The PDK used here is ASAP7 with modified .lib files: the timing, capacitance and power values were changed, while the .lef, .gds and wire RC files are unchanged. All results below are for the modified .lib, and differ from what the original PDK gives.

**src/rtl/alu_pkg.sv**
```systemverilog
// alu_pkg: shared constants for the sequential ALU.
//   - default operand width and MUL/DIV iteration count
//   - opcode encodings OP_ADD..OP_PASS
//   - flag bit positions inside the {Z,N,C,V} flag vector
//   - FSM state encoding (also visible on the debug state output)
package alu_pkg;

   localparam int ALU_WIDTH = 16;
   localparam int ALU_ITER  = 16;

   localparam logic [3:0] OP_ADD  = 4'd0;
   localparam logic [3:0] OP_SUB  = 4'd1;
   localparam logic [3:0] OP_AND  = 4'd2;
   localparam logic [3:0] OP_OR   = 4'd3;
   localparam logic [3:0] OP_XOR  = 4'd4;
   localparam logic [3:0] OP_NOT  = 4'd5;
   localparam logic [3:0] OP_SHL  = 4'd6;
   localparam logic [3:0] OP_SHR  = 4'd7;
   localparam logic [3:0] OP_MUL  = 4'd8;
   localparam logic [3:0] OP_DIVU = 4'd9;
   localparam logic [3:0] OP_PASS = 4'd10;

   localparam int FLG_Z = 3;
   localparam int FLG_N = 2;
   localparam int FLG_C = 1;
   localparam int FLG_V = 0;

   localparam logic [1:0] ST_IDLE = 2'd0;
   localparam logic [1:0] ST_EXEC = 2'd1;
   localparam logic [1:0] ST_ITER = 2'd2;
   localparam logic [1:0] ST_FIN  = 2'd3;

endpackage

```
**src/rtl/alu_iter.sv**
```systemverilog
// alu_iter: iterative datapath shared by unsigned MUL and DIVU.
// A {hi,lo} shift register plus one add/subtract adder.
//   MUL  : hi = partial product, lo = multiplier; right shift-add per step.
//   DIVU : hi = partial remainder, lo = dividend/quotient; restoring
//          subtract with left shift per step.
// After WIDTH steps: MUL -> {hi,lo} = product, DIVU -> hi = remainder,
// lo = quotient.
// Ports:
//   clk, rst_n   clock, async active-low reset
//   i_init       load i_a into lo, i_b into the operand register, clear hi
//   i_step       perform one iteration
//   i_mode_div   1 = divide step, 0 = multiply step
//   i_a, i_b     multiplier/dividend, multiplicand/divisor
//   o_hi, o_lo   shift register halves
module alu_iter
   import alu_pkg::*;
#(
   parameter int WIDTH = ALU_WIDTH
) (
   input  logic             clk,
   input  logic             rst_n,
   input  logic             i_init,
   input  logic             i_step,
   input  logic             i_mode_div,
   input  logic [WIDTH-1:0] i_a,
   input  logic [WIDTH-1:0] i_b,
   output logic [WIDTH-1:0] o_hi,
   output logic [WIDTH-1:0] o_lo
);

   logic [WIDTH-1:0] r_hi;
   logic [WIDTH-1:0] r_lo;
   logic [WIDTH-1:0] r_b;

   logic [WIDTH:0]   w_a;
   logic [WIDTH:0]   w_bop;
   logic             w_cin;
   logic [WIDTH+1:0] w_sum;

   // Divide: a = {rem, next dividend bit}, computes a - b as a + ~b + 1;
   // the carry out (bit WIDTH+1) is set exactly when a >= b.
   // Multiply: a = {0, hi}, computes hi + multiplicand.
   always_comb begin
      w_a   = {1'b0, r_hi};
      w_bop = {1'b0, r_b};
      w_cin = 1'b0;
      if (i_mode_div) begin
         w_a   = {r_hi, r_lo[WIDTH-1]};
         w_bop = ~{1'b0, r_b};
         w_cin = 1'b1;
      end
      w_sum = {1'b0, w_a} + {1'b0, w_bop} + {{(WIDTH+1){1'b0}}, w_cin};
   end

   always_ff @(posedge clk or negedge rst_n) begin
      if (!rst_n) begin
         r_hi <= '0;
         r_lo <= '0;
         r_b  <= '0;
      end else if (i_init) begin
         r_hi <= '0;
         r_lo <= i_a;
         r_b  <= i_b;
      end else if (i_step) begin
         if (i_mode_div) begin
            if (w_sum[WIDTH+1]) begin
               r_hi <= w_sum[WIDTH-1:0];
               r_lo <= {r_lo[WIDTH-2:0], 1'b1};
            end else begin
               r_hi <= w_a[WIDTH-1:0];
               r_lo <= {r_lo[WIDTH-2:0], 1'b0};
            end
         end else begin
            if (r_lo[0]) begin
               r_hi <= w_sum[WIDTH:1];
               r_lo <= {w_sum[0], r_lo[WIDTH-1:1]};
            end else begin
               r_hi <= {1'b0, r_hi[WIDTH-1:1]};
               r_lo <= {r_hi[0], r_lo[WIDTH-1:1]};
            end
         end
      end
   end

   assign o_hi = r_hi;
   assign o_lo = r_lo;

endmodule

```
**src/rtl/alu_seq.sv**
```systemverilog
// alu_seq: sequential 16-bit ALU fed by the Op1/Op2 registers.
// One operation per accepted start; single-cycle ops finish one edge after
// capture, MUL/DIVU iterate ITER steps and finish at the edge after that.
// Ports:
//   clk, rst_n            clock, async active-low reset
//   i_alu_start           request, sampled only in IDLE
//   i_alu_opcode          operation select, captured with start
//   i_alu_op1/op2         operands, captured with start
//   o_alu_result          result / MUL low half / quotient
//   o_alu_result_hi       MUL high half / remainder, 0 otherwise
//   o_alu_flags           {Z,N,C,V}
//   o_alu_busy            operation in progress
//   o_alu_done            one-cycle pulse, outputs valid
//   o_alu_div_err         divide by zero, valid with done
//   o_dbg_state           current FSM state
// Handshake: start is taken only when busy is low (including the done
// cycle); busy rises the cycle after acceptance and falls with done.
module alu_seq
   import alu_pkg::*;
#(
   parameter int WIDTH = ALU_WIDTH,
   parameter int ITER  = ALU_ITER
) (
   input  logic             clk,
   input  logic             rst_n,
   input  logic             i_alu_start,
   input  logic [3:0]       i_alu_opcode,
   input  logic [WIDTH-1:0] i_alu_op1,
   input  logic [WIDTH-1:0] i_alu_op2,
   output logic [WIDTH-1:0] o_alu_result,
   output logic [WIDTH-1:0] o_alu_result_hi,
   output logic [3:0]       o_alu_flags,
   output logic             o_alu_busy,
   output logic             o_alu_done,
   output logic             o_alu_div_err,
   output logic [1:0]       o_dbg_state
);

   localparam int CNT_W = $clog2(ITER + 1);
   localparam logic [CNT_W-1:0] CNT_LAST = CNT_W'(ITER - 1);

   logic [1:0]       r_state;
   logic [3:0]       r_opc;
   logic [WIDTH-1:0] r_op1;
   logic [WIDTH-1:0] r_op2;
   logic [CNT_W-1:0] r_cnt;
   logic [WIDTH-1:0] r_result;
   logic [WIDTH-1:0] r_result_hi;
   logic [3:0]       r_flags;
   logic             r_busy;
   logic             r_done;
   logic             r_div_err;

   logic [WIDTH:0]   w_add;
   logic [WIDTH:0]   w_sub;
   logic [WIDTH:0]   w_shl;
   logic [WIDTH:0]   w_shr;
   logic [WIDTH-1:0] w_res;
   logic             w_c;
   logic             w_v;
   logic             w_div0;
   logic             w_is_iter;
   logic             w_init;
   logic             w_step;
   logic             w_mode_div;
   logic [WIDTH-1:0] w_it_hi;
   logic [WIDTH-1:0] w_it_lo;

   // Shifts carry one extra bit so the last bit shifted out lands in it;
   // a shift by 0 leaves that bit 0.
   assign w_add = {1'b0, r_op1} + {1'b0, r_op2};
   assign w_sub = {1'b0, r_op1} - {1'b0, r_op2};
   assign w_shl = {1'b0, r_op1} << r_op2[3:0];
   assign w_shr = {r_op1, 1'b0} >> r_op2[3:0];

   always_comb begin
      w_res = '0;
      w_c   = 1'b0;
      w_v   = 1'b0;
      case (r_opc)
         OP_ADD: begin
            w_res = w_add[WIDTH-1:0];
            w_c   = w_add[WIDTH];
            w_v   = (r_op1[WIDTH-1] == r_op2[WIDTH-1]) &&
                    (w_add[WIDTH-1] != r_op1[WIDTH-1]);
         end
         OP_SUB: begin
            w_res = w_sub[WIDTH-1:0];
            w_c   = w_sub[WIDTH];  // borrow
            w_v   = (r_op1[WIDTH-1] != r_op2[WIDTH-1]) &&
                    (w_sub[WIDTH-1] != r_op1[WIDTH-1]);
         end
         OP_AND:  w_res = r_op1 & r_op2;
         OP_OR:   w_res = r_op1 | r_op2;
         OP_XOR:  w_res = r_op1 ^ r_op2;
         OP_NOT:  w_res = ~r_op1;
         OP_SHL: begin
            w_res = w_shl[WIDTH-1:0];
            w_c   = w_shl[WIDTH];
         end
         OP_SHR: begin
            w_res = w_shr[WIDTH:1];
            w_c   = w_shr[0];
         end
         OP_PASS: w_res = r_op2;
         default: w_res = '0;
      endcase
   end

   assign w_div0     = (r_opc == OP_DIVU) && (r_op2 == '0);
   assign w_is_iter  = (r_opc == OP_MUL) || ((r_opc == OP_DIVU) && !w_div0);
   assign w_mode_div = (r_opc == OP_DIVU);
   // The iterative datapath loads at capture, so EXEC already performs step 1.
   assign w_init     = (r_state == ST_IDLE) && i_alu_start;
   assign w_step     = ((r_state == ST_EXEC) && w_is_iter) || (r_state == ST_ITER);

   alu_iter #(.WIDTH(WIDTH)) u_iter (
      .clk        (clk),
      .rst_n      (rst_n),
      .i_init     (w_init),
      .i_step     (w_step),
      .i_mode_div (w_mode_div),
      .i_a        (i_alu_op1),
      .i_b        (i_alu_op2),
      .o_hi       (w_it_hi),
      .o_lo       (w_it_lo)
   );

   always_ff @(posedge clk or negedge rst_n) begin
      if (!rst_n) begin
         r_state     <= ST_IDLE;
         r_opc       <= '0;
         r_op1       <= '0;
         r_op2       <= '0;
         r_cnt       <= '0;
         r_result    <= '0;
         r_result_hi <= '0;
         r_flags     <= '0;
         r_busy      <= 1'b0;
         r_done      <= 1'b0;
         r_div_err   <= 1'b0;
      end else begin
         r_done <= 1'b0;
         case (r_state)
            ST_IDLE: begin
               if (i_alu_start) begin
                  r_opc   <= i_alu_opcode;
                  r_op1   <= i_alu_op1;
                  r_op2   <= i_alu_op2;
                  r_busy  <= 1'b1;
                  r_state <= ST_EXEC;
               end
            end
            ST_EXEC: begin
               if (w_is_iter) begin
                  r_cnt   <= CNT_W'(1);
                  r_state <= ST_ITER;
               end else begin
                  if (w_div0) begin
                     r_result    <= '1;
                     r_result_hi <= r_op1;
                     r_flags     <= 4'b0100;  // {Z,N,C,V}: N only
                     r_div_err   <= 1'b1;
                  end else begin
                     r_result    <= w_res;
                     r_result_hi <= '0;
                     r_flags     <= {(w_res == '0), w_res[WIDTH-1], w_c, w_v};
                     r_div_err   <= 1'b0;
                  end
                  r_done  <= 1'b1;
                  r_busy  <= 1'b0;
                  r_state <= ST_IDLE;
               end
            end
            ST_ITER: begin
               r_cnt <= r_cnt + CNT_W'(1);
               if (r_cnt == CNT_LAST) begin
                  r_state <= ST_FIN;
               end
            end
            default: begin  // ST_FIN
               r_result         <= w_it_lo;
               r_result_hi      <= w_it_hi;
               r_flags[FLG_Z]   <= (w_it_lo == '0);
               r_flags[FLG_N]   <= w_it_lo[WIDTH-1];
               r_flags[FLG_C]   <= !w_mode_div && (w_it_hi != '0);
               r_flags[FLG_V]   <= !w_mode_div && (w_it_hi != '0);
               r_div_err        <= 1'b0;
               r_cnt            <= '0;
               r_done           <= 1'b1;
               r_busy           <= 1'b0;
               r_state          <= ST_IDLE;
            end
         endcase
      end
   end

   assign o_alu_result    = r_result;
   assign o_alu_result_hi = r_result_hi;
   assign o_alu_flags     = r_flags;
   assign o_alu_busy      = r_busy;
   assign o_alu_done      = r_done;
   assign o_alu_div_err   = r_div_err;
   assign o_dbg_state     = r_state;

endmodule

```
**config.mk**
```make
export PLATFORM = asap7
export DESIGN_NAME = alu_seq
export DESIGN_NICKNAME = d
export VERILOG_FILES = /design/src/rtl/alu_pkg.sv /design/src/rtl/alu_iter.sv /design/src/rtl/alu_seq.sv
export SDC_FILE = /design/constraint.sdc
export NUM_CORES = 1
export LEC_CHECK = 0
export BUFFER_PORTS_ARGS = -buffer_cell BUFx3_ASAP7_75t_R
export CAP_MARGIN = 20
export CORE_UTILIZATION = 36
export CORNER = WC
export CTS_CLUSTER_SIZE = 24
export DETAILED_ROUTE_END_ITERATION = 8
export HOLD_SLACK_MARGIN = 2.0
export MAX_ROUTING_LAYER = M5
export PLACE_DENSITY = 0.66
export SYNTH_ARGS = -nofsm -noshare
export SYNTH_HDL_FRONTEND = slang
export SYNTH_SLANG_ARGS = --single-unit
export WC_NLDM_LIB_FILES = /design/modified/asap7sc7p5t_AO_RVT_SS_nldm_211120.lib /design/modified/asap7sc7p5t_INVBUF_RVT_SS_nldm_220122.lib /design/modified/asap7sc7p5t_OA_RVT_SS_nldm_211120.lib /design/modified/asap7sc7p5t_SIMPLE_RVT_SS_nldm_211120.lib /design/modified/asap7sc7p5t_SEQ_RVT_SS_nldm_220123.lib
```
**constraint.sdc**
```tcl
# times in ps, capacitances in fF
create_clock -name clk -period 4230 [get_ports clk]
set_input_delay 846 -clock clk [delete_from_list [all_inputs] [get_ports clk]]
set_output_delay 846 -clock clk [all_outputs]
set_load 10 [all_outputs]
```
**asap7_excerpts/config.mk**
```make
# From asap7/config.mk (excerpt)
# The design's config.mk overrides what is set with ?=.
export DONT_USE_CELLS          = *x1p*_ASAP7* *xp*_ASAP7*
export DONT_USE_CELLS          += SDF* ICG*
export PLACE_DENSITY ?= 0.60
export MIN_ROUTING_LAYER       ?= M2
export MIN_CLK_ROUTING_LAYER   ?= M4
export MAX_ROUTING_LAYER       ?= M7
```
**asap7_excerpts/tech.lef**
```lef
# From asap7/lef/asap7_tech_1x_201209.lef (excerpt)
LAYER M2
  TYPE ROUTING ;
  DIRECTION HORIZONTAL ;
  WIDTH 0.018 ;
  PITCH 0.045 0.036 ;
END M2
LAYER M3
  TYPE ROUTING ;
  DIRECTION VERTICAL ;
  PITCH 0.036 ;
  WIDTH 0.018 ;
END M3
LAYER M4
  TYPE ROUTING ;
  DIRECTION HORIZONTAL ;
  PITCH 0.048 ;
  WIDTH 0.024 ;
END M4
LAYER M5
  TYPE ROUTING ;
  DIRECTION VERTICAL ;
  PITCH 0.048 ;
  WIDTH 0.024 ;
END M5
LAYER M6
  TYPE ROUTING ;
  DIRECTION HORIZONTAL ;
  PITCH 0.064 ;
  WIDTH 0.032 ;
END M6
LAYER M7
  TYPE ROUTING ;
  DIRECTION VERTICAL ;
  PITCH 0.064 ;
  WIDTH 0.032 ;
  TYPE ROUTING ;
  DIRECTION VERTICAL ;
END M7
# From asap7/lef/asap7sc7p5t_28_R_1x_220121a.lef (excerpt)
SITE asap7sc7p5t
  CLASS CORE ;
  SIZE 0.054 BY 0.270 ;
END asap7sc7p5t
```
**asap7_excerpts/setRC.tcl**
```tcl
# From asap7/setRC.tcl (excerpt)
# Resistance in kohm and capacitance in fF, per um of wire. Final timing uses extracted values instead.
set_layer_rc -layer M2 -resistance 4.62311E-02 -capacitance 1.84542E-01
set_layer_rc -layer M3 -resistance 3.63251E-02 -capacitance 1.53955E-01
set_layer_rc -layer M4 -resistance 2.03083E-02 -capacitance 1.89434E-01
set_layer_rc -layer M5 -resistance 1.93005E-02 -capacitance 1.71593E-01
set_layer_rc -layer M6 -resistance 1.18619E-02 -capacitance 1.76146E-01
set_layer_rc -layer M7 -resistance 1.25311E-02 -capacitance 1.47030E-01
set_wire_rc -signal -resistance 3.23151E-02 -capacitance 1.73323E-01
set_wire_rc -clock -resistance 5.13971E-02 -capacitance 1.44549E-01
```
**asap7_excerpts/modified/cells.lib**
```liberty
/* Modified .lib (not the original ASAP7 values) */
/* An excerpt, not the whole library; the values are the modified ones that the flow read. It holds,
   for a selection of cell families, the type with the most total area after synthesis of the first
   run. Some cells of the worst setup path after synthesis of the first run are included. Delay
   tables are given for some arcs of that path, cut to the rows and columns near its slews and
   loads. Of an arc's conditions, only those that set its delay on the path are kept. Further tables
   are examples, with their first few index points only. All files have the units and conditions of
   the first. Everything else is left out. */
/* /design/modified/asap7sc7p5t_AO_RVT_SS_nldm_211120.lib (modified) */
library (asap7sc7p5t_AO_RVT_SS_nldm_211120) {
  delay_model : table_lookup;
  capacitive_load_unit (1,ff);
  leakage_power_unit : "1pW";
  time_unit : "1ps";
  voltage_unit : "1V";
  input_threshold_pct_fall : 50;
  input_threshold_pct_rise : 50;
  nom_voltage : 0.63;
  output_threshold_pct_fall : 50;
  output_threshold_pct_rise : 50;
  slew_lower_threshold_pct_fall : 10;
  slew_lower_threshold_pct_rise : 10;
  slew_upper_threshold_pct_fall : 90;
  slew_upper_threshold_pct_rise : 90;
  lu_table_template (delay_template_7x7_x1) {
    variable_1 : input_net_transition;
    variable_2 : total_output_net_capacitance;
  }
  power_lut_template (power_template_7x7_x1) {
    variable_1 : input_transition_time;
    variable_2 : total_output_net_capacitance;
  }
  cell (AO21x1_ASAP7_75t_R) {
    area : 0.08748;
    leakage_power () {
      value : 1292.41;
    }
    pin (Y) {
      direction : output;
      function : "(A1 * A2) + (B)";
      timing () {
        related_pin : "A2";
        timing_sense : positive_unate;
        timing_type : combinational;
        cell_rise (delay_template_7x7_x1) {
          index_1 ("80, 160");
          index_2 ("1.44, 2.88");
          values ( \
            "61.4944, 74.1353", \
            "75.6834, 88.3935" \
          );
        }
      }
      internal_power () {
        related_pin : "B";
        when : "(!A1 * !A2)";
        rise_power (power_template_7x7_x1) {
          index_1 ("5, 10, 20");
          index_2 ("0.72, 1.44, 2.88");
          values ( \
            "0.0825674, 0.085276, 0.087346", \
            "0.0801757, 0.0829891, 0.0852547", \
            "0.0757783, 0.0782676, 0.0810863" \
          );
        }
      }
    }
    pin (A1) {
      direction : input;
      capacitance : 0.565957;
    }
    pin (A2) {
      direction : input;
      capacitance : 0.581077;
    }
    pin (B) {
      direction : input;
      capacitance : 0.582055;
    }
  }
}
/* /design/modified/asap7sc7p5t_INVBUF_RVT_SS_nldm_220122.lib (modified) */
library (asap7sc7p5t_INVBUF_RVT_SS_nldm_211120) {
  lu_table_template (delay_template_7x7_x1) {
    variable_1 : input_net_transition;
    variable_2 : total_output_net_capacitance;
  }
  cell (BUFx2_ASAP7_75t_R) {
    area : 0.0729;
    leakage_power () {
      value : 3074.02;
    }
    pin (Y) {
      direction : output;
      function : "A";
      timing () {
        related_pin : "A";
        timing_sense : positive_unate;
        timing_type : combinational;
        cell_rise (delay_template_7x7_x1) {
          index_1 ("20, 40, 80, 160");
          index_2 ("2.88, 5.76, 11.52");
          values ( \
            "58.7346, 74.8826, 106.095", \
            "70.1332, 86.2962, 117.369", \
            "87.402, 103.777, 135.068", \
            "111.4, 127.9, 159.38" \
          );
        }
      }
    }
    pin (A) {
      direction : input;
      capacitance : 0.65845;
    }
  }
  cell (INVx1_ASAP7_75t_R) {
    area : 0.04374;
    leakage_power () {
      value : 629.371;
    }
    pin (Y) {
      direction : output;
      function : "!A";
      timing () {
        related_pin : "A";
        timing_sense : negative_unate;
        timing_type : combinational;
        cell_rise (delay_template_7x7_x1) {
          index_1 ("80, 160");
          index_2 ("1.44, 2.88, 5.76");
          values ( \
            "57.9624, 80.3776, 113.567", \
            "77.0562, 108.377, 154.915" \
          );
        }
      }
    }
    pin (A) {
      direction : input;
      capacitance : 0.769759;
    }
  }
}
/* /design/modified/asap7sc7p5t_OA_RVT_SS_nldm_211120.lib (modified) */
library (asap7sc7p5t_OA_RVT_SS_nldm_211120) {
  lu_table_template (delay_template_7x7_x1) {
    variable_1 : input_net_transition;
    variable_2 : total_output_net_capacitance;
  }
  power_lut_template (power_template_7x7_x1) {
    variable_1 : input_transition_time;
    variable_2 : total_output_net_capacitance;
  }
  cell (OA211x2_ASAP7_75t_R) {
    area : 0.11664;
    leakage_power () {
      value : 2603.88;
    }
    pin (Y) {
      direction : output;
      function : "(A1 * B * C) + (A2 * B * C)";
      internal_power () {
        related_pin : "C";
        when : "(!A1 * A2 * B)";
        rise_power (power_template_7x7_x1) {
          index_1 ("5, 10");
          index_2 ("1.44, 2.88, 5.76");
          values ( \
            "0.115363, 0.118386, 0.122685", \
            "0.114821, 0.117853, 0.122191" \
          );
        }
      }
    }
    pin (A1) {
      direction : input;
      capacitance : 0.479669;
    }
    pin (A2) {
      direction : input;
      capacitance : 0.510287;
    }
    pin (B) {
      direction : input;
      capacitance : 0.386839;
    }
    pin (C) {
      direction : input;
      capacitance : 0.397665;
    }
  }
  cell (OAI22x1_ASAP7_75t_R) {
    area : 0.1458;
    pin (Y) {
      direction : output;
      function : "(!A1 * !A2) + (!B1 * !B2)";
      timing () {
        related_pin : "B1";
        timing_sense : negative_unate;
        timing_type : combinational;
        when : "(A1 * A2 * !B2)";
        cell_rise (delay_template_7x7_x1) {
          index_1 ("20, 40, 80");
          index_2 ("0.72, 1.44");
          values ( \
            "22.275, 27.0883", \
            "26.8932, 32.2412", \
            "33.4281, 39.8863" \
          );
        }
      }
    }
    pin (A1) {
      direction : input;
      capacitance : 1.04556;
    }
    pin (A2) {
      direction : input;
      capacitance : 1.19228;
    }
    pin (B1) {
      direction : input;
      capacitance : 0.954184;
    }
    pin (B2) {
      direction : input;
      capacitance : 1.10078;
    }
  }
}
/* /design/modified/asap7sc7p5t_SIMPLE_RVT_SS_nldm_211120.lib (modified) */
library (asap7sc7p5t_SIMPLE_RVT_SS_nldm_211120) {
  lu_table_template (delay_template_7x7_x1) {
    variable_1 : input_net_transition;
    variable_2 : total_output_net_capacitance;
  }
  cell (AND2x2_ASAP7_75t_R) {
    area : 0.08748;
    leakage_power () {
      value : 2664.98;
    }
    pin (Y) {
      direction : output;
      function : "(A * B)";
    }
    pin (A) {
      direction : input;
      capacitance : 0.487771;
    }
    pin (B) {
      direction : input;
      capacitance : 0.534523;
    }
  }
  cell (AND4x1_ASAP7_75t_R) {
    area : 0.10206;
    pin (Y) {
      direction : output;
      function : "(A * B * C * D)";
      timing () {
        related_pin : "C";
        timing_sense : positive_unate;
        timing_type : combinational;
        cell_fall (delay_template_7x7_x1) {
          index_1 ("20, 40, 80");
          index_2 ("2.88, 5.76");
          values ( \
            "50.1025, 68.0739", \
            "58.473, 76.4885", \
            "70.5898, 88.8074" \
          );
        }
      }
    }
    pin (A) {
      direction : input;
      capacitance : 0.602836;
    }
    pin (B) {
      direction : input;
      capacitance : 0.556926;
    }
    pin (C) {
      direction : input;
      capacitance : 0.552967;
    }
    pin (D) {
      direction : input;
      capacitance : 0.573864;
    }
  }
  cell (FAx1_ASAP7_75t_R) {
    area : 0.20412;
    pin (CON) {
      direction : output;
      function : "(!A * !B) + (!A * !CI) + (!B * !CI)";
      timing () {
        related_pin : "CI";
        timing_sense : negative_unate;
        timing_type : combinational;
        when : "(A * !B)";
        cell_fall (delay_template_7x7_x1) {
          index_1 ("10, 20, 40");
          index_2 ("1.44, 2.88");
          values ( \
            "44.1941, 64.4479", \
            "49.2457, 69.5019", \
            "60.0658, 79.851" \
          );
        }
      }
    }
    pin (SN) {
      direction : output;
      function : "(A * B * !CI) + (A * !B * CI) + (!A * B * CI) + (!A * !B * !CI)";
    }
    pin (A) {
      direction : input;
      capacitance : 1.79912;
    }
    pin (B) {
      direction : input;
      capacitance : 1.96855;
    }
    pin (CI) {
      direction : input;
      capacitance : 1.49383;
    }
  }
  cell (MAJx2_ASAP7_75t_R) {
    area : 0.13122;
    leakage_power () {
      value : 2367.77;
    }
    pin (Y) {
      direction : output;
      function : "(A * B) + (A * C) + (B * C)";
    }
    pin (A) {
      direction : input;
      capacitance : 0.594792;
    }
    pin (B) {
      direction : input;
      capacitance : 1.11947;
    }
    pin (C) {
      direction : input;
      capacitance : 0.944404;
    }
  }
  cell (NAND2x1_ASAP7_75t_R) {
    area : 0.08748;
    leakage_power () {
      value : 1081.09;
    }
    pin (Y) {
      direction : output;
      function : "(!A) + (!B)";
      timing () {
        related_pin : "B";
        timing_sense : negative_unate;
        timing_type : combinational;
        cell_rise (delay_template_7x7_x1) {
          index_1 ("40, 80, 160, 320");
          index_2 ("1.44, 2.88");
          values ( \
            "46.4326, 61.9716", \
            "62.1133, 83.1483", \
            "83.8596, 113.023", \
            "113.73, 152.855" \
          );
        }
      }
    }
    pin (A) {
      direction : input;
      capacitance : 1.01739;
    }
    pin (B) {
      direction : input;
      capacitance : 1.01689;
    }
  }
  cell (NOR2x1_ASAP7_75t_R) {
    area : 0.08748;
    leakage_power () {
      value : 1744.76;
    }
    pin (Y) {
      direction : output;
      function : "(!A * !B)";
      timing () {
        related_pin : "B";
        timing_sense : negative_unate;
        timing_type : combinational;
        cell_fall (delay_template_7x7_x1) {
          index_1 ("40, 80, 160");
          index_2 ("1.44, 2.88, 5.76");
          values ( \
            "38.9606, 51.2338, 72.5493", \
            "53.1833, 70.0259, 95.7348", \
            "73.1332, 96.8677, 132.372" \
          );
        }
      }
    }
    pin (A) {
      direction : input;
      capacitance : 0.977813;
    }
    pin (B) {
      direction : input;
      capacitance : 0.99388;
    }
  }
  cell (OR3x1_ASAP7_75t_R) {
    area : 0.08748;
    leakage_power () {
      value : 1694.45;
    }
    pin (Y) {
      direction : output;
      function : "(A) + (B) + (C)";
    }
    pin (A) {
      direction : input;
      capacitance : 0.697457;
    }
    pin (B) {
      direction : input;
      capacitance : 0.648847;
    }
    pin (C) {
      direction : input;
      capacitance : 0.649508;
    }
  }
  cell (OR4x1_ASAP7_75t_R) {
    area : 0.10206;
    pin (Y) {
      direction : output;
      function : "(A) + (B) + (C) + (D)";
      timing () {
        related_pin : "C";
        timing_sense : positive_unate;
        timing_type : combinational;
        cell_fall (delay_template_7x7_x1) {
          index_1 ("20, 40");
          index_2 ("0.72, 1.44");
          values ( \
            "102.726, 113.763", \
            "108.776, 119.805" \
          );
        }
      }
    }
    pin (A) {
      direction : input;
      capacitance : 0.703565;
    }
    pin (B) {
      direction : input;
      capacitance : 0.647548;
    }
    pin (C) {
      direction : input;
      capacitance : 0.642433;
    }
    pin (D) {
      direction : input;
      capacitance : 0.666681;
    }
  }
  cell (TIEHIx1_ASAP7_75t_R) {
    area : 0.04374;
    leakage_power () {
      value : 1.47836;
    }
    pin (H) {
      direction : output;
      function : "1";
    }
  }
  cell (XNOR2x2_ASAP7_75t_R) {
    area : 0.16038;
    leakage_power () {
      value : 4493.55;
    }
    pin (Y) {
      direction : output;
      function : "(A * B) + (!A * !B)";
      timing () {
        related_pin : "A";
        timing_sense : positive_unate;
        timing_type : combinational;
        when : "B";
        cell_rise (delay_template_7x7_x1) {
          index_1 ("5, 10");
          index_2 ("1.44, 2.88");
          values ( \
            "55.1063, 65.2762", \
            "57.3932, 67.5667" \
          );
        }
      }
    }
    pin (A) {
      direction : input;
      capacitance : 1.06459;
    }
    pin (B) {
      direction : input;
      capacitance : 1.01337;
    }
  }
}
/* /design/modified/asap7sc7p5t_SEQ_RVT_SS_nldm_220123.lib (modified) */
library (asap7sc7p5t_SEQ_RVT_SS_nldm_220123) {
  lu_table_template (delay_template_7x7) {
    variable_1 : input_net_transition;
    variable_2 : total_output_net_capacitance;
  }
  power_lut_template (passive_power_template_7x1) {
    variable_1 : input_transition_time;
  }
  cell (DFFASRHQNx1_ASAP7_75t_R) {
    area : 0.37908;
    leakage_power () {
      value : 5365.88;
    }
    pin (QN) {
      direction : output;
      function : "IQN";
      timing () {
        related_pin : "CLK";
        timing_sense : non_unate;
        timing_type : rising_edge;
        cell_rise (delay_template_7x7) {
          index_1 ("5, 10");
          index_2 ("2.88, 5.76");
          values ( \
            "171.733, 211.23", \
            "175.013, 214.508" \
          );
        }
      }
    }
    pin (CLK) {
      direction : input;
      capacitance : 0.568516;
      internal_power () {
        when : "(!D * !RESETN * !SETN * !QN)";
        rise_power (passive_power_template_7x1) {
          index_1 ("5, 10, 20");
          values ( \
            "0.220759, 0.219124, 0.216534" \
          );
        }
      }
    }
    pin (D) {
      direction : input;
      capacitance : 0.691432;
    }
    pin (RESETN) {
      direction : input;
      capacitance : 0.922273;
    }
    pin (SETN) {
      direction : input;
      capacitance : 1.3446;
    }
    ff (IQN,IQNN) {
      clear : "!SETN";
      clocked_on : "CLK";
      next_state : "!D";
      preset : "!RESETN";
    }
  }
}
```
# results with the modified .lib
# Use of the excerpt's cells after synthesis of the first run
# cell_type count area_um2
set synth_cell_usage {}
lappend synth_cell_usage {DFFASRHQNx1 113 42.836}
lappend synth_cell_usage {AO21x1 182 15.921}
lappend synth_cell_usage {OA211x2 121 14.113}
lappend synth_cell_usage {XNOR2x2 61 9.783}
lappend synth_cell_usage {BUFx2 130 9.477}
lappend synth_cell_usage {AND2x2 95 8.311}
lappend synth_cell_usage {NAND2x1 78 6.823}
lappend synth_cell_usage {OR3x1 71 6.211}
lappend synth_cell_usage {INVx1 123 5.380}
lappend synth_cell_usage {NOR2x1 53 4.636}
lappend synth_cell_usage {MAJx2 29 3.805}
lappend synth_cell_usage {AND4x1 34 3.470}
lappend synth_cell_usage {OR4x1 29 2.960}
lappend synth_cell_usage {OAI22x1 7 1.021}
lappend synth_cell_usage {FAx1 4 0.816}
lappend synth_cell_usage {TIEHIx1 1 0.044}
lappend synth_cell_usage {{types not in the excerpt (30)} 481 57.868}
lappend synth_cell_usage {total 1612 193.477}

# Slew, load and delay along the worst setup path after synthesis of the first run
# Ideal clock, no wire load.
dict set report synth_path_start {
  path_type {reg-to-reg}
  launch_clk_at_ps 0.0
}
# cell_type arc edges input_slew_ps fanout output_load_fF arc_delay_ps t_out_ps
set synth_path_arcs {}
lappend synth_path_arcs {DFFASRHQNx1 CLK->QN rise->rise 0.0 6 4.48 190.4 190.4}
lappend synth_path_arcs {NOR2x1 B->Y rise->fall 148.0 5 3.83 104.1 294.4}
lappend synth_path_arcs {NAND2x1 B->Y fall->rise 109.1 3 1.82 76.4 370.8}
lappend synth_path_arcs {BUFx2 A->Y rise->rise 89.0 10 5.74 106.4 477.2}
lappend synth_path_arcs {BUFx2 A->Y rise->rise 79.6 10 6.27 106.3 583.5}
lappend synth_path_arcs {BUFx2 A->Y rise->rise 85.2 10 5.97 106.5 690.0}
lappend synth_path_arcs {BUFx2 A->Y rise->rise 82.1 10 5.71 104.1 794.1}
lappend synth_path_arcs {BUFx2 A->Y rise->rise 78.9 10 5.89 104.0 898.1}
lappend synth_path_arcs {AO21x1 A2->Y rise->rise 80.8 1 1.49 62.1 960.2}
lappend synth_path_arcs {FAx1 CI->CON rise->fall 38.5 3 1.86 65.1 1025.2}
lappend synth_path_arcs {INVx1 A->Y fall->rise 89.4 1 1.80 66.1 1091.3}
lappend synth_path_arcs {FAx1 A->CON rise->fall 80.0 5 3.03 97.4 1188.7}
lappend synth_path_arcs {OA211x2 C->Y fall->fall 128.2 1 0.64 98.9 1287.6}
lappend synth_path_arcs {OR4x1 C->Y fall->fall 24.3 1 0.84 105.9 1393.6}
lappend synth_path_arcs {AO211x2 B->Y fall->fall 41.6 2 2.19 60.4 1454.0}
lappend synth_path_arcs {AO31x2 A1->Y fall->fall 26.8 2 1.40 41.6 1495.6}
lappend synth_path_arcs {AO221x1 B2->Y fall->fall 18.5 5 4.13 85.9 1581.5}
lappend synth_path_arcs {AND4x1 C->Y fall->fall 66.8 7 4.35 75.8 1657.3}
lappend synth_path_arcs {BUFx2 A->Y fall->fall 61.1 10 6.66 101.8 1759.1}
lappend synth_path_arcs {OR3x1 B->Y fall->fall 68.2 1 0.38 92.0 1851.1}
lappend synth_path_arcs {OA211x2 B->Y fall->fall 29.5 1 0.95 61.2 1912.3}
lappend synth_path_arcs {OAI22x1 B1->Y fall->rise 23.4 1 0.69 22.9 1935.2}
dict set report synth_capture {
  t_arrival_ps 1935.2
  required_ps 4154.1
  slack_ps 2218.9
}

# results with the modified .lib
==> summary.txt, run 1 <==
Critical path
  – Crit-path max FO: 55
  – Slowest stage cell, crit path: BUFx5
  – Critical Setup Path Class: flip-flop to flip-flop
  – Critical Path AT: 2341 ps
  – CP required: 4401 ps
  – Worst path cell trace: BUFx2 > NOR2x1 > BUFx5 > NAND2x1 > BUFx5 > AO21x1 > FAx1 > INVx1 > FAx1 > AND5x1 > OR4x1 > AO211x2 > AO31x2 > AO221x1 > AND4x1 > BUFx2 > NOR2x1 > OA211x2 > OAI21x1
  – Worst Setup End Kind: flip-flop
  – Worst R2R Path Depth: 19
  – CP Launch Type: flip-flop
  – Slowest stage delay, CP: 176 ps

Clock tree
  – CTS sink cnt: 113
  – Cts hold-fix bufs: 0
  – Postcts setup bufs: 0
  – Htree depth: 4
  – CTS Buf Count: 17
  – Clk slew on worst S/H paths: 40 ps
  – CTS tree: built
  – Post-CTS Resized: 0
  – Clock buffer depth: 2
  – Worst-skew pair later-pin latency: 242 ps
  – CTS root buf: BUFx8

Placed design
  – Post-DP HPWL: 4.480 mm
  – Port Buf Inserts: 79
  – RePlAce Congestion: 0.7347
  – Place WS: 2111 ps

Floorplanning
  – Die X: 25.18 um
  – Die ar.: 634.1 um^2
  – Die height: 25.18 um
  – # IOs: 80
  – Core region area: 530.4 um^2
  – Starting density of the core: 36.48%
  – # rows: 85

Global routing
  – Gr usage total: 14.47%
  – Largest net degree at the start of global routing: 75
  – Vias in the first global route: 14670
  – First-pass GRT wire length: 8.820 mm
  – GRT overflow: 0

Logic synthesis
  – Async set or reset register ratio after synthesis: 100.0%
  – Most used DFF post-synth: DFFASRHQNx1
  – Post-Synthesis Cells: 1612
  – Yosys warning count: 1
  – Synthesized flop and latch total: 113
  – Sequential area share after synthesis: 22.14%
  – Library cells used by synthesis: 46
  – Mapped Area: 193.5 um^2
  – Post-Syn Area per Cell: 0.1200 um^2

Timing
  – Rel. slew slack: 1.347%
  – Setup_tns: 0 ps
  – RSZ-0062 raised after global routing: false
  – Final-report max-slew violation count: 0
  – PnR worst setup slack: 2060 ps
  – Fin Clk Skew: 25.01 ps
  – Fmax: 460.9 MHz
  – Post-route clock period utilization: 51.29%
  – Min Tclk post-route: 2170 ps
  – Final hold vios: 0
  – Worst Tran Pin Value: 315.7 ps
  – Final setup viols: 0

Detailed routing
  – WL final: 6.051 mm
  – First DRT Iteration DRCs: 629
  – Via count: 17450
  – First-pass iteration count of the detailed router: 6
  – Post-route ant nets: 0
  – Top layer in use: M5
  – Via-to-Cell Ratio: 8.994
  – WL M3: 2.879 mm
  – Routed M2 length: 2.100 mm
  – Residual DRC: 0
  – WL M4: 914 um
  – Routed len/inst: 3.119 um

Finish
  – Sequential Area: 42.84 um^2
  – Fillers: 2582
  – Nets: 1800
  – Footprint of the multi-input gates: 133.7 um^2
  – P&R area growth vs syn: 10.69%
  – Share of layout cells above drive strength 1: 38.42%
  – # diodes: 0

Flow run
  – Max-cap violations: 0

Min path
  – Worst hold path depth: 1
  – Min-Delay Path Class: flip-flop to flip-flop

Pwr
  – Leakage: 2763 nW
  – Peak VDD IR: 0.6085 mV
  – Power per Cell Area: 2063 mW/mm^2

Run status
  – Outcome: complete, no violations
[layer usage]
layer	GRT usage [%]	vias up
M4	4.071	155
M3	21.60	1682
M6	-	0
M2	26.40	9551
M5	2.225	0
M1	-	6061
M7	-	-
[layout by cell type (no fill, tap or decap), types with 5 or more instances in the layout]
| cell type | synthesis | layout |
|---|---|---|
| INVx1 | 123 | 117 |
| OR3x1 | 71 | 71 |
| OA31x2 | 5 | 5 |
| NAND2x1 | 78 | 78 |
| AO22x1 | 9 | 9 |
| MAJx2 | 29 | 29 |
| OA21x2 | 79 | 79 |
| AO211x2 | 5 | 5 |
| AO21x1 | 182 | 182 |
| INVx2 | 3 | 7 |
| XNOR2x2 | 61 | 61 |
| AOI21x1 | 54 | 54 |
| OR4x1 | 29 | 29 |
| TIEHIx1 | 1 | 113 |
| AO221x1 | 38 | 38 |
| AO32x1 | 28 | 28 |
| BUFx16f | 0 | 16 |
| OR5x1 | 6 | 6 |
| DFFASRHQNx1 | 113 | 113 |
| NAND3x1 | 5 | 5 |
| AOI22x1 | 7 | 7 |
| AND2x2 | 95 | 95 |
| XOR2x2 | 21 | 21 |
| OA211x2 | 121 | 121 |
| AND3x1 | 67 | 67 |
| OR2x2 | 37 | 37 |
| OAI21x1 | 41 | 41 |
| AO222x2 | 9 | 9 |
| AOI211x1 | 17 | 17 |
| AND5x1 | 12 | 12 |
| BUFx3 | 13 | 87 |
| INVx3 | 0 | 6 |
| NOR2x1 | 53 | 53 |
| OAI22x1 | 7 | 7 |
| BUFx2 | 130 | 69 |
| AND4x1 | 34 | 34 |
[through the flow]
| step | cell area (um^2) | util [%] | power [mW] | hold WS (ps) | std cells |
|---|---|---|---|---|---|
| after floorplan | 198.4 | - | 0.3390 | 138.8 | 1724 |
| after global routing | 214.2 | 40.38 | 0.4523 | 154.6 | 1940 |
| after CTS | 214.2 | 40.38 | 0.4362 | 147.0 | 1940 |
| after global placement | 205.7 | 38.77 | 0.3839 | 145.5 | 1908 |
| after detailed placement | 205.7 | 38.77 | 0.3860 | 147.7 | 1908 |
| final | 214.2 | 40.38 | 0.4418 | 145.7 | 1940 |
[registers in the layout, indices dropped and copies added, names as in the netlist]
name	cells
o_alu_result_hi	16
r_cnt	5
r_opc	4
o_alu_flags	4
o_alu_done	1
o_dbg_state	2
u_iter.o_hi	16
u_iter.r_b	16
u_iter.o_lo	16
o_alu_div_err	1
o_alu_busy	1
r_op1	16
o_alu_result	15
[report_power, final]
part | internal, mW | switching, mW | leakage, nW
Clock | 0.0326 | 0.0173 | 270
Combinational | 0.145 | 0.188 | 2130
Sequential | 0.0439 | 0.0130 | 360
Total | 0.221 | 0.218 | 2760
[synth_stat cells (34+ instances only)]
cell,count,area [um^2]
NOR2x1,53,4.636
OR2x2,37,3.237
AOI21x1,54,6.299
AO221x1,38,5.540
DFFASRHQNx1,113,42.84
OA211x2,121,14.11
OAI21x1,41,4.782
AND4x1,34,3.470
OA21x2,79,8.063
NAND2x1,78,6.823
AO21x1,182,15.92
AND3x1,67,5.861
OR3x1,71,6.211
XNOR2x2,61,9.783
AND2x2,95,8.311
BUFx2,130,9.477
INVx1,123,5.380
[final timing paths]
kind / startpoint / to / slack (ps)
max reg2reg: r_opc[0] / u_iter.o_lo[0] / 2060
min: o_alu_result[2] / o_alu_result[2] / 146
min in group asynchronous: rst_n / o_alu_result_hi[11] / 605
max: r_opc[0] / u_iter.o_lo[0] / 2060
min reg2reg: o_alu_result[2] / o_alu_result[2] / 146
max in group asynchronous: rst_n / u_iter.r_b[10] / 3291
[critical path: cells and delay by family (launching register included)]
kind                     cells  cell delay [ps]
flip-flops                   1              162
adder cells (fa/ha/maj)      2              232
AND/OR/NAND/NOR              6              556
AO/OA/AOI/OAI                6              445
buffers and inverters        5              688
[layout make-up]
type | count | share of cell area, %
clock buffers | 22 | 3.329
clock inverters | 10 | 0.6399
inverters | 126 | 2.648
multi-input cells | 1224 | 62.44
flip-flops and latches | 113 | 20.00
well taps | 170 | 2.315
tie cells | 113 | 2.308
repair buffers | 162 | 6.318
[kinds of logic after synthesis]
| logic type | synth area share, % |
|---|---|
| buffers and inverters | 8.719 |
| other | 0.02261 |
| DFF | 22.14 |
| and+or+nand+nor | 23.48 |
| xor gates and xnor gates | 6.978 |
| adders and majority gates | 2.389 |
| AOI/OAI and AO/OA | 36.27 |
Note: power is estimated with default switching activity, not from simulation.
==> run 2, diff against run 1 <==
==> constraint.sdc (replaced) <==
# times in ps, capacitances in fF
create_clock -name clk -period 2140 [get_ports clk]
set_input_delay 428 -clock clk [delete_from_list [all_inputs] [get_ports clk]]
set_output_delay 428 -clock clk [all_outputs]
set_load 10 [all_outputs]
# results with the modified .lib
==> run 2 against run 1 <==
  * Utilization down 0.10 points
  * Final cell count unchanged
  * Critical endpoint unchanged
  * Highest routed layer unchanged
  * Largest cell class unchanged
  * Routed wire length up 2.0%
==> summary.txt, run 2 (same netlist as run 1, synthesis figures left out) <==
Run status
  – Outcome: complete, no violations (unchanged)

Finish
  – Most frequent cells in the layout: 182 x AO21x1, 121 x OA211x2, 117 x INVx1 (unchanged)
  – Final Instance Area: 213.6 um^2 (was 214.2 um^2)
  – Share of layout cells above drive strength 1: 38.42% (unchanged)
  – Layout Cells excl Fill: 1940 (unchanged)
  – # diodes: 0 (unchanged)
  – Nets: 1800 (unchanged)
  – Most common cell after layout, fill and taps aside: AO21x1 (unchanged)
  – Fillers: 2546 (was 2582)
  – P&R area growth vs syn: 10.41% (was 10.69%)

Critical path
  – Crit-path max FO: 48 (was 55)
  – Worst Path Buf+Inv: 2 (was 5)
  – Crit path max-delay family: simple AND/OR/NAND/NOR gates (was buffers and inverters)
  – Slowest stage delay, CP: 267 ps (was 176 ps)
  – Critical Path AT: 2200 ps (was 2341 ps)
  – Critical Setup Path Class: flip-flop to flip-flop (unchanged)
  – Slowest stage cell, crit path: DFFASRHQNx1 (was BUFx5)
  – CP required: 2309 ps (was 4401 ps)
  – Worst path cell trace: NOR2x1 > BUFx5 > AND3x1 > AO21x1 > FAx1 > INVx1 > FAx1 > AND5x1 > OR4x1 > AO211x2 > AO31x2 > AO221x1 > AND4x1 > NOR2x1 > OA211x2 > OAI21x1 (was BUFx2 > NOR2x1 > BUFx5 > NAND2x1 > BUFx5 > AO21x1 > FAx1 > INVx1 > FAx1 > AND5x1 > OR4x1 > AO211x2 > AO31x2 > AO221x1 > AND4x1 > BUFx2 > NOR2x1 > OA211x2 > OAI21x1)
  – Worst Setup End Kind: flip-flop (unchanged)
  – CP Launch Type: flip-flop (unchanged)

Detailed routing
  – Routed M2 length: 2.150 mm (was 2.100 mm)
  – Via count: 17650 (was 17450)
  – WL final: 6.172 mm (was 6.051 mm)
  – Via-to-Cell Ratio: 9.096 (was 8.994)
  – First-pass iteration count of the detailed router: 4 (was 6)
  – Residual DRC: 0 (unchanged)
  – Post-route ant nets: 0 (unchanged)
  – WL M3: 2.915 mm (was 2.879 mm)
  – First DRT Iteration DRCs: 660 (was 629)
  – Routed len/inst: 3.181 um (was 3.119 um)
  – WL M4: 950 um (was 914 um)

Floorplanning
  – # IOs: 80 (unchanged)
  – Starting density of the core: 36.48% (unchanged)
  – # rows: 85 (unchanged)
  – Die X: 25.18 um (unchanged)
  – Die height: 25.18 um (unchanged)
  – Core region area: 530.4 um^2 (unchanged)
  – Die ar.: 634.1 um^2 (unchanged)

Global routing
  – Largest net degree at the start of global routing: 73 (was 75)
  – GRT overflow: 0 (unchanged)
  – Vias in the first global route: 14800 (was 14670)
  – First-pass GRT wire length: 9.003 mm (was 8.820 mm)
  – Gr usage total: 14.81% (was 14.47%)

Timing
  – Final hold vios: 0 (unchanged)
  – Fmax: 492.2 MHz (was 460.9 MHz)
  – Worst Tran Pin Value: 277.7 ps (was 315.7 ps)
  – Hold slack final: 145.4 ps (was 145.7 ps)
  – Final setup viols: 0 (unchanged)
  – Post-route clock period utilization: 94.94% (was 51.29%)
  – Setup_tns: 0 ps (unchanged)
  – RSZ-0062 raised after global routing: false (unchanged)
  – Final-report max-slew violation count: 0 (unchanged)
  – Min Tclk post-route: 2032 ps (was 2170 ps)
  – Rel. slew slack: 13.21% (was 1.347%)
  – Fin Clk Skew: 25.13 ps (was 25.01 ps)

Clock tree
  – CTS root buf: BUFx8 (unchanged)
  – Postcts setup bufs: 0 (unchanged)
  – CTS sink cnt: 113 (unchanged)
  – Post-CTS Resized: 0 (unchanged)
  – Clock buffer depth: 2 (unchanged)
  – Clk slew on worst S/H paths: 40 ps (about the same)
  – CTS Buf Count: 17 (unchanged)
  – Worst-skew pair later-pin latency: 240 ps (was 242 ps)
  – CTS tree: built (unchanged)
  – Htree depth: 4 (unchanged)
  – Cts hold-fix bufs: 0 (unchanged)

Placed design
  – Port Buf Inserts: 79 (unchanged)
  – Post-DP HPWL: 4.629 mm (was 4.480 mm)
  – Placement Cell Area: 205.5 um^2 (was 205.7 um^2)
  – RePlAce Congestion: 0.7809 (was 0.7347)
  – Post-placement cell count: 1906 (was 1908)

Pwr
  – Power per Cell Area: 4059 mW/mm^2 (was 2063 mW/mm^2)
  – Peak VDD IR: 1.259 mV (was 0.6085 mV)
  – Leakage: 2747 nW (was 2763 nW)

Min path
  – Min-Delay Path Class: flip-flop to flip-flop (unchanged)

Flow run
  – Max-cap violations: 0 (unchanged)
## run 2: routing by layer
metal  global-route usage, %  part of all wire (%)  vias to the layer above
M1                         -                     -                     6061
M2                     27.39                    35                     9688
M3                     22.15                    47                     1743
M4                     3.629                    15                      155
M5                     2.332                   2.5                        0
M6                         -                     0                        0
M7                         -                     0                        -
## run 2: path summary, 6_finish.rpt
path / from / end / slack, ps / cells past startpoint
setup reg to reg: r_opc[3] / u_iter.o_lo[0] / 108 / 16
setup / recovery: r_opc[3] / u_iter.o_lo[0] / 108 / 16
max in group asynchronous: rst_n / u_iter.r_b[2] / 1416 / 3
hold reg to reg: o_alu_result[2] / o_alu_result[2] / 145 / 1
hold / removal: o_alu_result[2] / o_alu_result[2] / 145 / 1
min in group asynchronous: rst_n / o_alu_done / 179 / 1
## run 2: report_power, final
part	leakage [nW]	internal, mW	total (mW)	switching (mW)
clock network	256	0.0605	0.0949	0.0341
registers	360	0.0869	0.118	0.0305
logic	2130	0.286	0.655	0.367
## run 2: cell type report
| cell class | instances | area [um^2] | area share, % |
|---|---|---|---|
| clock buffers | 21 | 6.692 | 3.133 |
| clock inverters | 11 | 1.268 | 0.5938 |
| inverters | 126 | 5.672 | 2.655 |
| multi-input cells | 1224 | 133.7 | 62.60 |
| flip-flops and latches | 113 | 42.84 | 20.05 |
| well taps | 170 | 4.957 | 2.321 |
| tie cells | 113 | 4.943 | 2.314 |
| repair buffers | 162 | 13.53 | 6.334 |
## run 2: through the flow
step	worst slack, ps	utilization [%]	total power [mW]
after floorplan	128.9	-	0.6676
after global placement	176.2	38.74	0.7569
after detailed placement	154.6	38.74	0.7612
after CTS	135.0	40.24	0.8562
after global routing	61.04	40.27	0.8895
final	108.3	40.27	0.8672
## run 2: worst register-to-register path: cells and delay by family (launching register included)
kind,cells,stage delay (ps)
AOI/OAI and AO/OA,6,423
buffers and inverters,2,256
and+or+nand+nor,6,791
adders and majority gates,2,233
DFF,1,267
==> run 3, diff against run 2 <==
==> constraint.sdc (replaced) <==
# times in ps, capacitances in fF
create_clock -name clk -period 2170 [get_ports clk]
set_input_delay 434 -clock clk [delete_from_list [all_inputs] [get_ports clk]]
set_output_delay 434 -clock clk [all_outputs]
set_load 1 [all_outputs]
# results with the modified .lib
==> run 3 against run 2 <==
  * Clock power rose by 4.7%
  * Routed wire length is 0.57% lower
  * Maximum frequency is 3.4% higher
  * Die area is the same
  * Worst setup slack better by 96 ps
  * Combinational power down 5.8%
  * Sequential share of layout area hardly changed
==> summary.txt, run 3 (same netlist as run 1, synthesis figures left out) <==
Critical path
  – Critical Setup Path Class: flip-flop to flip-flop (unchanged)
  – CP Launch Point: r_opc[3] (unchanged)
  – Worst flop-to-flop path endpoint: u_iter.o_lo[0] (unchanged)
  – Slowest stage cell, crit path: DFFASRHQNx1 (unchanged)
  – Crit path to: u_iter.o_lo[0] (unchanged)
  – Worst Path Buf+Inv: 2 (unchanged)
  – Worst path cell trace: NOR2x1 > BUFx6f > AND3x1 > AO21x1 > FAx1 > INVx1 > FAx1 > AND5x1 > OR4x1 > AO211x2 > AO31x2 > AO221x1 > AND4x1 > NOR2x1 > OA211x2 > OAI21x1 (was NOR2x1 > BUFx5 > AND3x1 > AO21x1 > FAx1 > INVx1 > FAx1 > AND5x1 > OR4x1 > AO211x2 > AO31x2 > AO221x1 > AND4x1 > NOR2x1 > OA211x2 > OAI21x1)
  – Worst Setup End Kind: flip-flop (unchanged)
  – Slowest stage delay, CP: 246 ps (was 267 ps)
  – Crit-path max FO: 48 (unchanged)
  – Worst path depth: 16 (unchanged)
  – Reg2reg setup slack: 204 ps (was 108 ps)
  – Critical Path AT: 2130 ps (was 2200 ps)
  – CP Launch Type: flip-flop (unchanged)
  – R2r startpoint: r_opc[3] (unchanged)
  – Worst R2R Path Depth: 16 (unchanged)
  – CP required: 2335 ps (was 2309 ps)
  – Crit path max-delay family: simple AND/OR/NAND/NOR gates (unchanged)

Clock tree
  – Worst-skew pair later-pin latency: 240 ps (about the same)
  – Htree depth: 4 (unchanged)
  – Cts hold-fix bufs: 0 (unchanged)
  – CTS Buf Count: 17 (unchanged)
  – Postcts setup bufs: 0 (unchanged)
  – CTS sink cnt: 113 (unchanged)
  – Clk slew on worst S/H paths: 39 ps (was 40 ps)
  – Clock buffer depth: 2 (unchanged)
  – Post-CTS Resized: 0 (unchanged)
  – CTS root buf: BUFx8 (unchanged)
  – CTS tree: built (unchanged)

Timing
  – Setup_tns: 0 ps (unchanged)
  – Min Tclk post-route: 1966 ps (was 2032 ps)
  – Final setup viols: 0 (unchanged)
  – Rel. slew slack: 1.199% (was 13.21%)
  – Fmax: 508.7 MHz (was 492.2 MHz)
  – Fin Clk Skew: 27.21 ps (was 25.13 ps)
  – Post-route clock period utilization: 90.58% (was 94.94%)
  – Worst Tran Pin Value: 316.2 ps (was 277.7 ps)
  – Final hold vios: 0 (unchanged)
  – Hold slack final: 144.8 ps (was 145.4 ps)
  – Final-report max-slew violation count: 0 (unchanged)
  – RSZ-0062 raised after global routing: false (unchanged)

Detailed routing
  – First-pass iteration count of the detailed router: 4 (unchanged)
  – WL final: 6.137 mm (was 6.172 mm)
  – Routed len/inst: 3.163 um (was 3.181 um)
  – Post-route ant nets: 0 (unchanged)
  – First DRT Iteration DRCs: 748 (was 660)
  – Via count: 17670 (was 17650)
  – Via-to-Cell Ratio: 9.106 (was 9.096)
  – Residual DRC: 0 (unchanged)

Floorplanning
  – Die X: 25.18 um (unchanged)
  – Starting density of the core: 36.48% (unchanged)
  – # rows: 85 (unchanged)
  – Core region area: 530.4 um^2 (unchanged)
  – Die height: 25.18 um (unchanged)
  – # IOs: 80 (unchanged)
  – Die ar.: 634.1 um^2 (unchanged)

Placed design
  – Port Buf Inserts: 79 (unchanged)
  – RePlAce Congestion: 0.7983 (was 0.7809)
  – Post-DP HPWL: 4.611 mm (was 4.629 mm)

Flow run
  – Max-cap violations: 0 (unchanged)

Finish
  – P&R area growth vs syn: 10.66% (was 10.41%)
  – Fillers: 2526 (was 2546)
  – Footprint of the multi-input gates: 133.7 um^2 (unchanged)
  – Share of layout cells above drive strength 1: 38.42% (unchanged)
  – Most common cell after layout, fill and taps aside: AO21x1 (unchanged)
  – Nets: 1801 (was 1800)
  – Most frequent cells in the layout: 182 x AO21x1, 121 x OA211x2, 117 x INVx1 (unchanged)
  – # diodes: 0 (unchanged)
  – Sequential Area: 42.84 um^2 (unchanged)
  – Post-layout util: 40.36% (was 40.27%)

Global routing
  – First-pass GRT wire length: 8.961 mm (was 9.003 mm)
  – Largest net degree at the start of global routing: 71 (was 73)
  – GRT overflow: 0 (unchanged)
  – Gr usage total: 14.74% (was 14.81%)
  – Vias in the first global route: 14640 (was 14800)

Run status
  – Outcome: complete, no violations (unchanged)

Min path
  – Min-Delay Path Class: flip-flop to flip-flop (unchanged)

Pwr
  – Leakage: 2778 nW (was 2747 nW)
  – Power per Cell Area: 3878 mW/mm^2 (was 4059 mW/mm^2)
  – Peak VDD IR: 1.236 mV (was 1.259 mV)
==> run 3: routing by layer <==
layer / global-route usage (%) / wire length (um)
M2: 27.54 / 2155
M3: 21.94 / 2912
M4: 3.460 / 921
M5: 2.313 / 147
M6: - / 0
M7: - / 0
==> run 3: per-stage QoR <==
step | total power, mW | std cells | cell area (um^2) | setup slack, ps
CTS | 0.8200 | 1940 | 214.1 | 235.1
global route | 0.8521 | 1940 | 214.1 | 150.2
floorplan | 0.6276 | 1724 | 198.4 | 158.9
detailed placement | 0.7205 | 1909 | 205.8 | 259.9
global placement | 0.7162 | 1909 | 205.8 | 269.4
finish | 0.8303 | 1940 | 214.1 | 204.3
==> run 3: worst min path at each step <==
stage	from	slack, ps	end	depth (start not counted)
6_report	o_alu_result[9]	145	o_alu_result[9]	1
5_1_grt	o_alu_result[9]	153	o_alu_result[9]	1
4_1_cts	o_alu_result[2]	146	o_alu_result[2]	1
3_5_place_dp	o_alu_result[2]	147	o_alu_result[2]	1
3_3_place_gp	o_alu_result[9]	145	o_alu_result[9]	1
2_1_floorplan	o_alu_result[2]	139	o_alu_result[2]	1
==> run 3: report_power, final <==
part           internal, mW  total (mW)  switching [mW]
Clock                0.0674      0.0994          0.0317
Combinational         0.282       0.617           0.334
Sequential           0.0857       0.114          0.0275
==> run 3: area by class of cell <==
cell class / instances / area share (%)
timing repair buffer: 163 / 6.367
tap: 170 / 2.315
tie: 113 / 2.309
multi-input combinational: 1224 / 62.46
clock buffer: 24 / 3.609
sequential: 113 / 20.01
inverter: 126 / 2.649
clock inverter: 7 / 0.2792
